--- src/rtl/mult_rr_scheduler.sv ---
// Round-robin front end for one shared multi-cycle signed multiplier: grants one requester
// at a time, launches the multiplier, waits with a watchdog and returns the tagged product.
module mult_rr_scheduler #(
  parameter int DATAWIDTH = 8,
  parameter int NUM_REQ   = 4,
  parameter int ID_W      = 2,
  parameter int TIMEOUT   = 64
) (
  input  logic                           clk,
  input  logic                           rst,
  input  logic [NUM_REQ-1:0]             req_valid,
  output logic [NUM_REQ-1:0]             req_ready,
  input  logic [NUM_REQ*DATAWIDTH-1:0]   req_a,
  input  logic [NUM_REQ*DATAWIDTH-1:0]   req_b,
  output logic                           mul_en,
  output logic [DATAWIDTH-1:0]           mul_multiplier,
  output logic [DATAWIDTH-1:0]           mul_multiplicand,
  input  logic                           mul_done,
  input  logic [2*DATAWIDTH-1:0]         mul_product,
  output logic                           rsp_valid,
  input  logic                           rsp_ready,
  output logic [ID_W-1:0]                rsp_id,
  output logic [2*DATAWIDTH-1:0]         rsp_product,
  output logic                           busy,
  output logic                           err_timeout
);

  localparam int TW = $clog2(TIMEOUT + 1);

  typedef enum logic [1:0] {
    S_IDLE,
    S_ISSUE,
    S_WAIT,
    S_RESP
  } state_t;

  state_t                 state_q, state_d;
  logic [ID_W-1:0]        last_q, last_d;
  logic [ID_W-1:0]        id_q, id_d;
  logic [DATAWIDTH-1:0]   a_q, a_d;
  logic [DATAWIDTH-1:0]   b_q, b_d;
  logic [2*DATAWIDTH-1:0] prod_q, prod_d;
  logic [TW-1:0]          timer_q, timer_d;
  logic                   err_q, err_d;

  logic                   grant_found;
  logic [ID_W-1:0]        grant_idx;
  logic [ID_W-1:0]        cand;
  int unsigned            cand_u;

  // Search starts just after the previous winner so every client gets a turn.
  always_comb begin
    grant_found = 1'b0;
    grant_idx   = '0;
    cand        = '0;
    cand_u      = 0;
    for (int unsigned k = 1; k <= NUM_REQ; k++) begin
      cand_u = (32'(last_q) + k) % NUM_REQ;
      cand   = cand_u[ID_W-1:0];
      if (!grant_found && req_valid[cand]) begin
        grant_found = 1'b1;
        grant_idx   = cand;
      end
    end
  end

  always_comb begin
    req_ready = '0;
    if (state_q == S_IDLE && grant_found) req_ready[grant_idx] = 1'b1;
  end

  always_comb begin
    state_d = state_q;
    last_d  = last_q;
    id_d    = id_q;
    a_d     = a_q;
    b_d     = b_q;
    prod_d  = prod_q;
    timer_d = timer_q;
    err_d   = 1'b0;
    case (state_q)
      S_IDLE: begin
        if (grant_found) begin
          a_d     = req_a[grant_idx*DATAWIDTH +: DATAWIDTH];
          b_d     = req_b[grant_idx*DATAWIDTH +: DATAWIDTH];
          id_d    = grant_idx;
          last_d  = grant_idx;
          state_d = S_ISSUE;
        end
      end
      S_ISSUE: begin
        timer_d = '0;
        state_d = S_WAIT;
      end
      S_WAIT: begin
        timer_d = timer_q + 1'b1;
        // Completion takes priority over a simultaneous watchdog expiry.
        if (mul_done) begin
          prod_d  = mul_product;
          state_d = S_RESP;
        end else if (timer_q == TW'(TIMEOUT - 1)) begin
          err_d   = 1'b1;
          state_d = S_IDLE;
        end
      end
      S_RESP: begin
        if (rsp_ready) state_d = S_IDLE;
      end
      default: state_d = S_IDLE;
    endcase
  end

  always_ff @(posedge clk) begin
    if (rst) begin
      state_q <= S_IDLE;
      last_q  <= ID_W'(NUM_REQ - 1);
      id_q    <= '0;
      a_q     <= '0;
      b_q     <= '0;
      prod_q  <= '0;
      timer_q <= '0;
      err_q   <= 1'b0;
    end else begin
      state_q <= state_d;
      last_q  <= last_d;
      id_q    <= id_d;
      a_q     <= a_d;
      b_q     <= b_d;
      prod_q  <= prod_d;
      timer_q <= timer_d;
      err_q   <= err_d;
    end
  end

  assign mul_en           = (state_q == S_ISSUE);
  assign mul_multiplier   = a_q;
  assign mul_multiplicand = b_q;
  assign rsp_valid        = (state_q == S_RESP);
  assign rsp_id           = id_q;
  assign rsp_product      = prod_q;
  assign busy             = (state_q != S_IDLE);
  assign err_timeout      = err_q;

endmodule

--- config.mk ---
export PLATFORM = asap7
export DESIGN_NAME = mult_rr_scheduler
export DESIGN_NICKNAME = d
export VERILOG_FILES = /design/src/rtl/mult_rr_scheduler.sv
export SDC_FILE = /design/constraint.sdc
export NUM_CORES = 1
export LEC_CHECK = 0
export CAP_MARGIN = 20
export CORE_MARGIN = 1.5
export CORE_UTILIZATION = 57
export CORNER = BC
export CTS_CLUSTER_DIAMETER = 40
export CTS_CLUSTER_SIZE = 25
export DETAILED_ROUTE_END_ITERATION = 8
export DONT_BUFFER_PORTS = 1
export GPL_TIMING_DRIVEN = 0
export PLACE_DENSITY = 0.87
export SYNTH_ARGS = -nofsm -noshare
export SYNTH_HDL_FRONTEND = slang
export SYNTH_SLANG_ARGS = --single-unit
--- constraint.sdc ---
# times in ps, capacitances in fF
create_clock -name clk -period 200 [get_ports clk]
set_clock_uncertainty 10 [all_clocks]
set_input_delay 10 -clock clk [delete_from_list [all_inputs] [get_ports clk]]
set_output_delay 10 -clock clk [all_outputs]
set_load 2 [all_outputs]
Yosys cells after proc, flatten, opt, wreduce, memory -nomap -nowiden:

Index checks and enable logic that the tools add are counted.

* multiplexer cells: 26
* add/sub/neg operators: 5
* magnitude comparators: 6
* reductions and logical operators: 15
* bitwise logic cells: 1
* shift operators: 2
* eq/ne operators: 7

Operators with widths (count)
* $shiftx A32 B6 Y8: 2
* $mux W2: 8
* $lt A2 B3 Y1 const B: 5
* $pmux W7 S2: 1
* $mux W1: 10
* $bmux W1 S2: 4
* $pmux W2 S4: 1
* $add A7 B1 Y7 const B: 1
* $eq A7 B6 Y1 const B: 1
* $logic_and A1 B1 Y1: 5
* $add A2 B1 Y2 const B: 2
* $add A2 B2 Y2 const B: 2
* $eq A2 B2 Y1 const B: 2
* $mux W4: 1
* $reduce_and A2 Y1: 2
* $reduce_bool A2 Y1: 2
* $logic_not A1 Y1: 3
* $ne A3 B3 Y1 const B: 1
* $reduce_and A3 Y1: 1
* $reduce_or A3 Y1: 1
* $demux W1 S2: 1
* $eq A2 B1 Y1 const B: 1
* $ge A2 B1 Y1 const B: 1
* $logic_not A2 Y1: 1
* other kinds (3): 3

* bits in registers: 46
* bits of input ports: 88
* output and inout bits: 42
* word-level logic and storage cells: 70

Longest topological paths before layout:

Gate-level depths: netlist of run 1.

* word-level depth: 18
* gate-level depth with buffers: 7
* gate-level depth less buffers: 6

Least setup slack after synthesis of run 1:

No wires, ideal clock.

* kind: register to register
* start point: register last_q[1]
* end point: register b_q[2], in the netlist mul_multiplicand[2]
* slack: -10.4 ps
* setup time: 7.1 ps
* arrival: 193.3 ps
* stages on the path, launching flop included: 8
* buffers on the path: 1
* data required time: 182.9 ps
* clock period less this slack: 210.4 ps
* path through: DFFHQNx1 INVx1 AO21x2 AO221x2 BUFx6f AO32x1 AO32x1 AO21x2

* word-level cells in the longest chain between the ends: 14
* elaborated cells on any way between the ends: 28
* those cells by class: 4 x add/sub; 1 x shift; 16 x mux; 7 x reduce/logical

Ends and longest elaborated chain
* from (decl): line 38 `logic [ID_W-1:0] last_q, last_d;`
* from (signal assigned): line 116 `last_q <= ID_W'(NUM_REQ - 1);`
* from (signal assigned): line 125 `last_q <= last_d;`
* $add A2 B1 Y2: line 58 `cand_u = (32'(last_q) + k) % NUM_REQ;`
* $bmux W1 S2: line 60 `if (!grant_found && req_valid[cand]) begin`
* $mux W1 (implied by the code): line 60
* $mux W1: line 60
* $logic_not A1 Y1: line 60
* $logic_and A1 B1 Y1: line 60
* $mux W1: line 60
* $logic_not A1 Y1: line 60
* $logic_and A1 B1 Y1: line 60
* $mux W1: line 60
* $logic_not A1 Y1: line 60
* $logic_and A1 B1 Y1: line 60
* $mux W2 or $mux W1 (tied branches): line 60
* $shiftx A32 B6 Y8 or $reduce_and A2 Y1 (tied branches)
* to (signal assigned): line 119 `b_q <= '0;`
* to (signal assigned): line 128 `b_q <= b_d;`
* to (decl): line 41 `logic [DATAWIDTH-1:0] b_q, b_d;`

Parallel ways exist; a longest one is shown, timed or not. The select of a mux whose other input is x is not followed.
A chain may end at the register's enable or synchronous reset.

Worst setup path in the final report of run 1:

* start point: register last_q[1]
* end point: register a_q[3], in the netlist mul_multiplier[3]

* word-level cells in the longest chain between the ends: 14
* elaborated cells on any way between the ends: 28
* those cells by class: 4 x add/sub; 1 x shift; 16 x mux; 7 x reduce/logical

Ends and longest elaborated chain
* $add A2 B1 Y2: line 58
* $bmux W1 S2: line 60
* $mux W1 (implied by the code): line 60
* $mux W1: line 60
* $logic_not A1 Y1: line 60
* $logic_and A1 B1 Y1: line 60
* $mux W1: line 60
* $logic_not A1 Y1: line 60
* $logic_and A1 B1 Y1: line 60
* $mux W1: line 60
* $logic_not A1 Y1: line 60
* $logic_and A1 B1 Y1: line 60
* $mux W2 or $mux W1 (tied branches): line 60
* $shiftx A32 B6 Y8 or $reduce_and A2 Y1 (tied branches)
* to (signal assigned): line 118 `a_q <= '0;`
* to (signal assigned): line 127 `a_q <= a_d;`
* to (decl): line 40 `logic [DATAWIDTH-1:0] a_q, a_d;`

Parallel ways exist; a longest one is shown, timed or not. The select of a mux whose other input is x is not followed.

==> results.toml, run 1 <==
[synthesis]
synth_area_um2 = 39.0
synth-seq-cells = 46
synthCells = 337
synth_top_area_share_pct = 34.4
synth_compound_area_share_pct = 24.7
synth_most_common_cell = "INVx1"
synth.area.top_cells = "DFFHQNx1 (34%), AO32x1 (6.9%), NAND2x1 (6.7%)"
async_flop_share_pct = 0
yosys.area.top_type = "DFFHQNx1"
yosys.area_share.adder_pct = 0
synth_area_per_cell_um2 = 0.116
synth.distinct_cells = 26
synth_nets = 425
ys_top_cells_by_count = "INVx1 (56), DFFHQNx1 (46), NAND2x1 (30), OR3x1 (30), AND2x2 (28)"
synthSimpleGateAreaFrac_pct = 29.2
synth_comb_area_leader = "simple AND/OR/NAND/NOR gates"
synth_top_flop_cell = "DFFHQNx1"
ys_seq_area_share_pct = 34.4
ys_warn_count = 1
synth_xor_area_share_pct = 0.411

[finish]
diodes = 0
fill_cells = 218
area_delta_synth_final_pct = 53.4
multi_input_area_um2 = 21.9
stdcell_area_um2 = 59.9
regArea_um2 = 13.5
nets = 659
drive_gt1_share_pct = 61.0

[die]
initial_core_util_pct = 58.7
pin_count = 130
die_h_um = 11.3
dieWidth_um = 11.3
fp.coreArea_um2 = 66.5
die_area_um2 = 127
placementRows = 30

[job]
maxCapViolations = 0

[placed_design]
gp_congestion = 0.604
hpwlAfterDp_um = 801
portBuffers = 0
placed_cell_area_um2 = 40.9
dp_slack_ps = -20.4

[drt]
routedLengthm2_um = 402
wl_um = 1550
vias = 4562
route.m3.wl_um = 766
m4_wirelength_um = 218
firstDrtPassIters = 4
ant_nets = 0
drt_iter0_markers = 126
vias_per_cell = 7.22
avgRoutedWirePerCell_um = 2.44
post-route-drc-count = 0

[global_route]
grt_pass1_wl_um = 1800
grt_pass1_vias = 3645
grt_max_degree = 16
gr-total-overflow = 0
grt_usage_pct = 11.2

[outcome]
status = "finished, violations left"
violations = "hold timing, setup timing"

[worst_setup_path]
worstSetupPathType = "reg -> reg"
arrival_ps = 259
worst-path-max-fanout = 8
start_kind = "flip-flop"
cp-end-kind = "flip-flop"
crit_required_ps = 226

[clocking]
cts_max_level = 2
cts_root_buf = "BUFx2"
cts_buffer_depth = 2
cts_buffers = 5
cts_tree = "done"
clock_latency_ps = 44
cts_sinks = 46
clkTransAtPathRegs_ps = 39

[sta]
finalSetupViolCount = 24
max_freq_mhz = 4290
fin_crit_ps = 233
worst_pin_slew_ps = 54.0
slew_headroom_pct = 83.1
setup_slack_ps = -33.3
fin_hold_ws_ps = -2.19
min_period_over_period_pct = 117
rsz0062_at_grt = "yes"
hold_viol_final = 5
report.final.slew_viol_count = 0
final.setup.tns_ps = -629

[pwr]
fin_total_pwr_w = 0.00146
pwr_density_cell_nw_per_um2 = 24300
leakagePower_nw = 38.8
max-vdd-ir-drop_v = 0.00731

[worst_hold_path]
hp-class = "in -> reg"
## layout make-up
| class | count | share of cell area [%] |
|---|---|---|
| inverter | 56 | 4.14 |
| multi-input combinational | 212 | 36.6 |
| timing repair buffer | 227 | 29.1 |
| clock inverter | 3 | 0.414 |
| buffer | 23 | 3.73 |
| tap | 60 | 2.92 |
| clock buffer | 5 | 0.609 |
| sequential | 46 | 22.5 |
## sequential cells by signal (all words and copies together), names as in the netlist
name and count:
mul_multiplicand 8, timer_q 7, last_q 2, state_q 2, mul_multiplier 8, err_timeout 1
rsp_product 16, rsp_id 2
## kinds of logic after synthesis
family          Yosys count
buf+inv                  79
simple gates            127
xor+xnor                  1
flops                    46
compound gates           84
## worst max-delay path, cell delays in order (launching register included)
cell and delay, ps:
DFFHQNx2 61, AND2x4 20, AO21x2 21, AOI221x1 16
BUFx3 18, BUFx6f 13, BUFx3 14, BUFx12f 13
AO32x1 20, AO21x2 17
## placed cells by master (no fill, tap or decap)
master    Yosys  final
BUFx2        16    223
INVx1        56     54
DFFHQNx1     46     42
OR3x1        30     30
NAND2x1      30     27
AND2x2       28     26
AO32x1       23     23
OA211x2      22     22
BUFx3         4     17
AND3x1       18     13
BUFx6f        3     13
OA21x2       11     11
AO21x1       10     10
NOR2x1        8      8
AO21x2        8      8
AND4x1        6      6
AND2x4        2      4
OR4x1         4      4
DFFHQNx2      0      4
AND3x4        0      3
AO222x2       3      3
NAND2x2       0      3
INVx2         0      2
AOI221x1      2      2
AOI21x1       2      2
AND3x2        0      2
INVx3         0      2
AO22x2        0      1
AO221x2       1      1
OR5x1         1      1
BUFx4f        0      1
OAI21x1       1      1
XNOR2x2       1      1
INVx5         0      1
BUFx12f       0      1
## final timing paths
kind                            startpoint  slack (ps)  cells after the start                end
worst max-delay path             last_q[1]         -33                      9  mul_multiplier[3]
worst min-delay path              req_a[1]          -2                      4  mul_multiplier[1]
worst max register to register   last_q[1]         -33                      9  mul_multiplier[3]
worst min register to register  timer_q[6]          35                      2         timer_q[6]
## per-stage QoR
step / util [%] / cells
floorplan: - / 337
global placement: 61.5 / 397
detailed placement: 61.5 / 397
CTS: 77.1 / 522
global route: 90.0 / 632
finish: 90.0 / 632
## timing repair
action                                  4_1_cts  5_1_grt
endpoints found under the hold margin        39       30
resized for setup                            23       17
hold buffers                                101      106
cloned                                        2        0
setup buffers                                15        5
pin swaps                                    16       11
endpoints found under the setup margin       37       39
## metal layers
metal,global-route usage (%),part of all wire [%]
M4,6.52,14
M6,0,0
M5,5.05,10
M3,22.1,50
M2,21.4,26
M7,0,0
## power by group
part | leakage, nW | switching [W] | internal, W
clock | 0.397 | 0.000129 | 0.0000454
sequential | 7.58 | 0.0000412 | 0.000464
combinational | 30.8 | 0.000379 | 0.000398
total | 38.8 | 0.000550 | 0.000907
No activity file was read; power rests on OpenSTA's default activity.
==> run 2: changes to the inputs <==
- CORE_ASPECT_RATIO: not set -> 0.5
- TNS_END_PERCENT: not set -> 5
==> run 2 against run 1 <==
  * The flow still finishes with violations (hold timing, setup timing)
  * Register-to-register slack improved by 10 ps
  * Non-clock buffer count decreased by 17
  * Clock-buffer cell count increased by 2
==> results.toml, run 2 (synthesis results as in run 1) <==
[global_route]
m3_usage_pct = 22.3
m4_usage_pct = 3.72
grt_pass1_vias = 3655
grt-busiest-layer = "M3"
grt_usage_pct = 10.6
gr-total-overflow = 0
grt_max_degree = 16
grt_use_m2_pct = 19.9
grt_pass1_wl_um = 1770

[finish]
drive_gt1_share_pct = 59.1
diodes = 0
mostFrequentLayoutCell = "BUFx2"
fill_cells = 185
multi_input_area_um2 = 21.6
nets = 642
regArea_um2 = 13.5
area_delta_synth_final_pct = 48.6
largest_reg_flops = 16
most-common-layout-cells = "BUFx2 (214), INVx1 (54), DFFHQNx1 (43)"
finalNonFillerCells = 597

[pwr]
power_frac_clock_pct = 20.9
fin_total_pwr_w = 0.00155
pwr-share-comb_pct = 46.3
power.switching_w = 0.000540
internal_power_w = 0.00101
p_seq_share_pct = 32.8
max-vdd-ir-drop_v = 0.0111
pwr_density_cell_nw_per_um2 = 26700
leakagePower_nw = 37.3
switching_share_pct = 34.9

[die]
initial_core_util_pct = 59.0
pin_count = 130
die_h_um = 8.85
placementRows = 21
dieWidth_um = 14.7
fp.coreArea_um2 = 66.1
die_area_um2 = 130

[worst_setup_path]
cp_common_cell = "BUFx3"
worstSetupPathType = "reg -> out"
max_stage_delay_ps = 38
crit_required_ps = 180
path_cells = "BUFx3, AND2x2, AND2x4, BUFx3, AND3x4"
cpMaxStageDelayCell = "DFFHQNx1"
worst-path-max-fanout = 10
arrival_ps = 209
rrSetupSlack_ps = -23
start_kind = "flip-flop"
cp-end-kind = "output port"

[job]
maxCapViolations = 0

[sta]
slew_headroom_pct = 83.5
worst_pin_slew_ps = 52.9
setup_slack_ps = -28.6
max_freq_mhz = 4370
fin_crit_ps = 229
report.final.slew_viol_count = 0
finalSetupViolCount = 40
min_period_over_period_pct = 114
fin_hold_ws_ps = -1.60
hold_viol_final = 3
rsz0062_at_grt = "yes"
final.setup.tns_ps = -432

[drt]
drt_iter0_markers = 174
ant_nets = 0
wl_um = 1550
avgRoutedWirePerCell_um = 2.60
vias_per_cell = 7.78
vias = 4644
firstDrtPassIters = 4
post-route-drc-count = 0

[clocking]
clock_latency_ps = 44
cts_sinks = 46
clkTransAtPathRegs_ps = 23
cts_buffer_depth = 2
cts_buffers = 5
cts_root_buf = "BUFx4"
cts_tree = "done"
cts_max_level = 2

[worst_hold_path]
hp-class = "in -> reg"

[placed_design]
gp_congestion = 0.555
dp_slack_ps = -22.5
hpwlAfterDp_um = 797
portBuffers = 0
dp.cells = 379

[outcome]
violations = "hold timing, setup timing"
status = "finished, violations left"
## run 2: cell type report
type,count,area share (%)
multi-input cells,212,37.3
flip-flops and latches,46,23.2
well taps,42,2.11
clock buffers,7,2.39
inverters,56,4.27
plain buffers,23,3.80
clock inverters,1,0.126
repair buffers,210,26.8
## run 2: power groups by stage
stage / combinational, W / sequential (W) / clock, W
2_1_floorplan: 0.000482 / 0.000511 / 0
3_3_place_gp: 0.000527 / 0.000514 / 0
3_5_place_dp: 0.000534 / 0.000516 / 0
4_1_cts: 0.000614 / 0.000503 / 0.000322
5_1_grt: 0.000732 / 0.000509 / 0.000330
6_report: 0.000716 / 0.000508 / 0.000324
## run 2: critical path: cells and delay by family, from the launching register on
kind          cells  cell delay (ps)
buf+inv           2               47
flops             1               38
simple gates      3               72
## run 2: what timing repair did
action,CTS,global route
gates resized for setup,13,11
setup buffers,6,1
setup endpoints to repair,37,35
endpoints found under the hold margin,39,28
hold buffers,102,101
pin swaps,3,9
## run 2: final timing paths
path	cells after the start	start	endpoint
max	5	state_q[0]	req_ready[0]
min	4	req_b[5]	mul_multiplicand[5]
min reg2reg	2	timer_q[6]	timer_q[6]
max reg2reg	7	last_q[1]	mul_multiplicand[0]
## run 2: stage by stage
| step | cell area (um2) | utilization [%] |
|---|---|---|
| floorplan | 39.1 | - |
| global placement | 40.3 | 60.9 |
| detailed placement | 40.3 | 60.9 |
| CTS | 50.2 | 75.9 |
| global route | 58.0 | 87.7 |
| finish | 58.0 | 87.7 |
## run 2: metal layers
metal	wire length, um	vias to the layer above
M1	-	1604
M2	407	2253
M3	747	633
M4	242	154
M5	155	0
M6	0	0
M7	0	-
==> run 3: changes to the inputs <==
- CELL_PAD_IN_SITES_DETAIL_PLACEMENT: not set -> 2
- CELL_PAD_IN_SITES_GLOBAL_PLACEMENT: not set -> 2
- CORE_UTILIZATION: 57 -> 33
==> run 3 against run 2 <==
  * The flow still finishes with violations (hold timing, setup timing)
  * Power down 3.2%
  * Setup slack worse by 5.0 ps
  * Combinational power up 5.2%
  * Maximum frequency down 2.2%
  * Sequential share of layout area down 0.37 points
  * Clock power down 27%
  * Flip-flop and latch count unchanged
  * Die area up 51%
  * Cell area up 1.6%
  * Non-clock buffer count up 8
  * Critical path type is now reg -> reg
  * Largest power group unchanged
==> results.toml, run 3 (synthesis results as in run 1) <==
[die]
placementRows = 28
die_h_um = 10.7
dieWidth_um = 18.4
die_area_um2 = 196
fp.coreArea_um2 = 116
pin_count = 130
initial_core_util_pct = 33.7

[pwr]
max-vdd-ir-drop_v = 0.00797
switching_share_pct = 36.8
power.switching_w = 0.000551
pwr_density_cell_nw_per_um2 = 25400
pwr-share-comb_pct = 50.2
internal_power_w = 0.000948
p_seq_share_pct = 33.9
power_frac_clock_pct = 15.8
leakagePower_nw = 37.8

[placed_design]
hpwlAfterDp_um = 921
placed_cell_area_um2 = 40.7
portBuffers = 0
gp_congestion = 0.552

[drt]
wl_um = 1870
avgRoutedWirePerCell_um = 3.02
vias = 4485
route.m3.wl_um = 887
firstDrtPassIters = 3
drt_iter0_markers = 60
vias_per_cell = 7.25
ant_nets = 0
routedLengthm2_um = 643
post-route-drc-count = 0
m4_wirelength_um = 182

[finish]
fill_cells = 867
most-common-layout-cells = "BUFx2 (217), INVx1 (54), DFFHQNx1 (43)"
area_delta_synth_final_pct = 51.0
nets = 650
largest_reg_flops = 16
regArea_um2 = 13.5
stdcell_area_um2 = 58.9
diodes = 0
multi_input_area_um2 = 21.8
drive_gt1_share_pct = 60.0
mostFrequentLayoutCell = "BUFx2"

[worst_setup_path]
crit_required_ps = 227
cp-end-kind = "flip-flop"
rrSetupSlack_ps = -34
cpMaxStageDelayCell = "DFFHQNx2"
cp.depth = 9
path_cells = "INVx2, AO32x1, AOI21x1, BUFx6f, BUFx3, NAND2x1, BUFx6f, OR3x1, AND4x1"
start_kind = "flip-flop"
arrival_ps = 261
max_stage_delay_ps = 56
critPathTopFamily = "buffers and inverters"
worst-path-max-fanout = 10
reg2reg_to = "mul_multiplier[2]"
worstSetupPathType = "reg -> reg"
rr_startpoint = "last_q[1]"
cp_num_buf_inv = 4
cp_common_cell = "BUFx6f"
r2r_cells = 9

[global_route]
grt_usage_pct = 8.76
grt_pass1_wl_um = 2130
gr-total-overflow = 0
grt_max_degree = 14
grt_pass1_vias = 3875

[clocking]
clock_latency_ps = 45
cts_tree = "done"
cts_root_buf = "BUFx4"
cts_sinks = 46
cts_buffers = 5
cts_buffer_depth = 2
cts_max_level = 2
clkTransAtPathRegs_ps = 21

[sta]
slew_headroom_pct = 84.3
hold_viol_final = 3
worst_pin_slew_ps = 50.1
min_period_over_period_pct = 117
max_freq_mhz = 4280
fin_hold_ws_ps = -1.12
fin_crit_ps = 234
finalSetupViolCount = 25
final.setup.tns_ps = -569
setup_slack_ps = -33.7
rsz0062_at_grt = "yes"
report.final.slew_viol_count = 0

[worst_hold_path]
min_to = "mul_multiplier[0]"
hp-start = "req_a[24]"
hp-class = "in -> reg"
holdPathStages = 4

[job]
maxCapViolations = 0

[outcome]
status = "finished, violations left"
violations = "hold timing, setup timing"
==> run 3: cell count changes in the layout (fill, tap and decap cells not counted), moves of 2 or more <==
cell,delta
BUFx3,+4
AND3x1,-3
BUFx2,+3
AND3x4,+2
BUFx24,-2
BUFx6f,+2
==> run 3: worst register-to-register path, stage delays in order (launching register included) <==
cell and delay, ps:
DFFHQNx2 56, INVx2 17, AO32x1 25, AOI21x1 15, BUFx6f 17, BUFx3 12, NAND2x1 17, BUFx6f 21
OR3x1 15, AND4x1 22
==> run 3: stage by stage <==
stage | total power, W | utilization [%] | instances | setup slack [ps]
final | 0.00150 | 50.8 | 619 | -33.7
after global routing | 0.00153 | 50.8 | 619 | -38.6
after CTS | 0.00137 | 43.3 | 510 | -27.4
after detailed placement | 0.00106 | 35.1 | 393 | -28.5
after global placement | 0.00106 | 35.1 | 393 | -24.1
after floorplan | 0.000993 | - | 337 | -7.69
==> run 3: routing by layer <==
layer / GRT usage, % / vias up / part of all wire (%)
M2: 16.1 / 2388 / 34
M1: - / 1620 / -
M5: 4.73 / 2 / 8.3
M3: 18.6 / 352 / 47
M6: 0 / 0 / 0
M4: 3.30 / 123 / 9.7
M7: 0 / - / 0
==> run 3: cell type report <==
type	instances	area share [%]
multi-input cells	212	36.9
clock buffers	8	1.58
repair buffers	218	27.8
plain buffers	23	3.91
flip-flops and latches	46	22.8
well taps	56	2.77
inverters	56	4.21
==> run 3: how the worst max path moves through the flow <==
stage	start	endpoint	slack, ps
floorplan	last_q[1]	mul_multiplicand[2]	-8
global placement	last_q[1]	mul_multiplicand[5]	-24
detailed placement	last_q[1]	mul_multiplicand[5]	-28
CTS	last_q[1]	req_ready[3]	-27
global route	last_q[1]	mul_multiplier[6]	-39
finish	last_q[1]	mul_multiplier[2]	-34
==> run 3: timing repair <==
item / 4_1_cts / 5_1_grt
pin swaps: 3 / 8
setup buffers: 7 / 5
endpoints found under the hold margin: 39 / 29
cloned: 0 / 0
resized for setup: 14 / 18
setup endpoints to repair: 38 / 41
hold buffers: 102 / 104
==> run 3: power by group through the flow <==
stage	sequential (W)	combinational, W	clock [W]
floorplan	0.000511	0.000482	0
global placement	0.000515	0.000541	0
detailed placement	0.000516	0.000547	0
CTS	0.000503	0.000630	0.000234
global route	0.000511	0.000777	0.000243
finish	0.000509	0.000753	0.000237
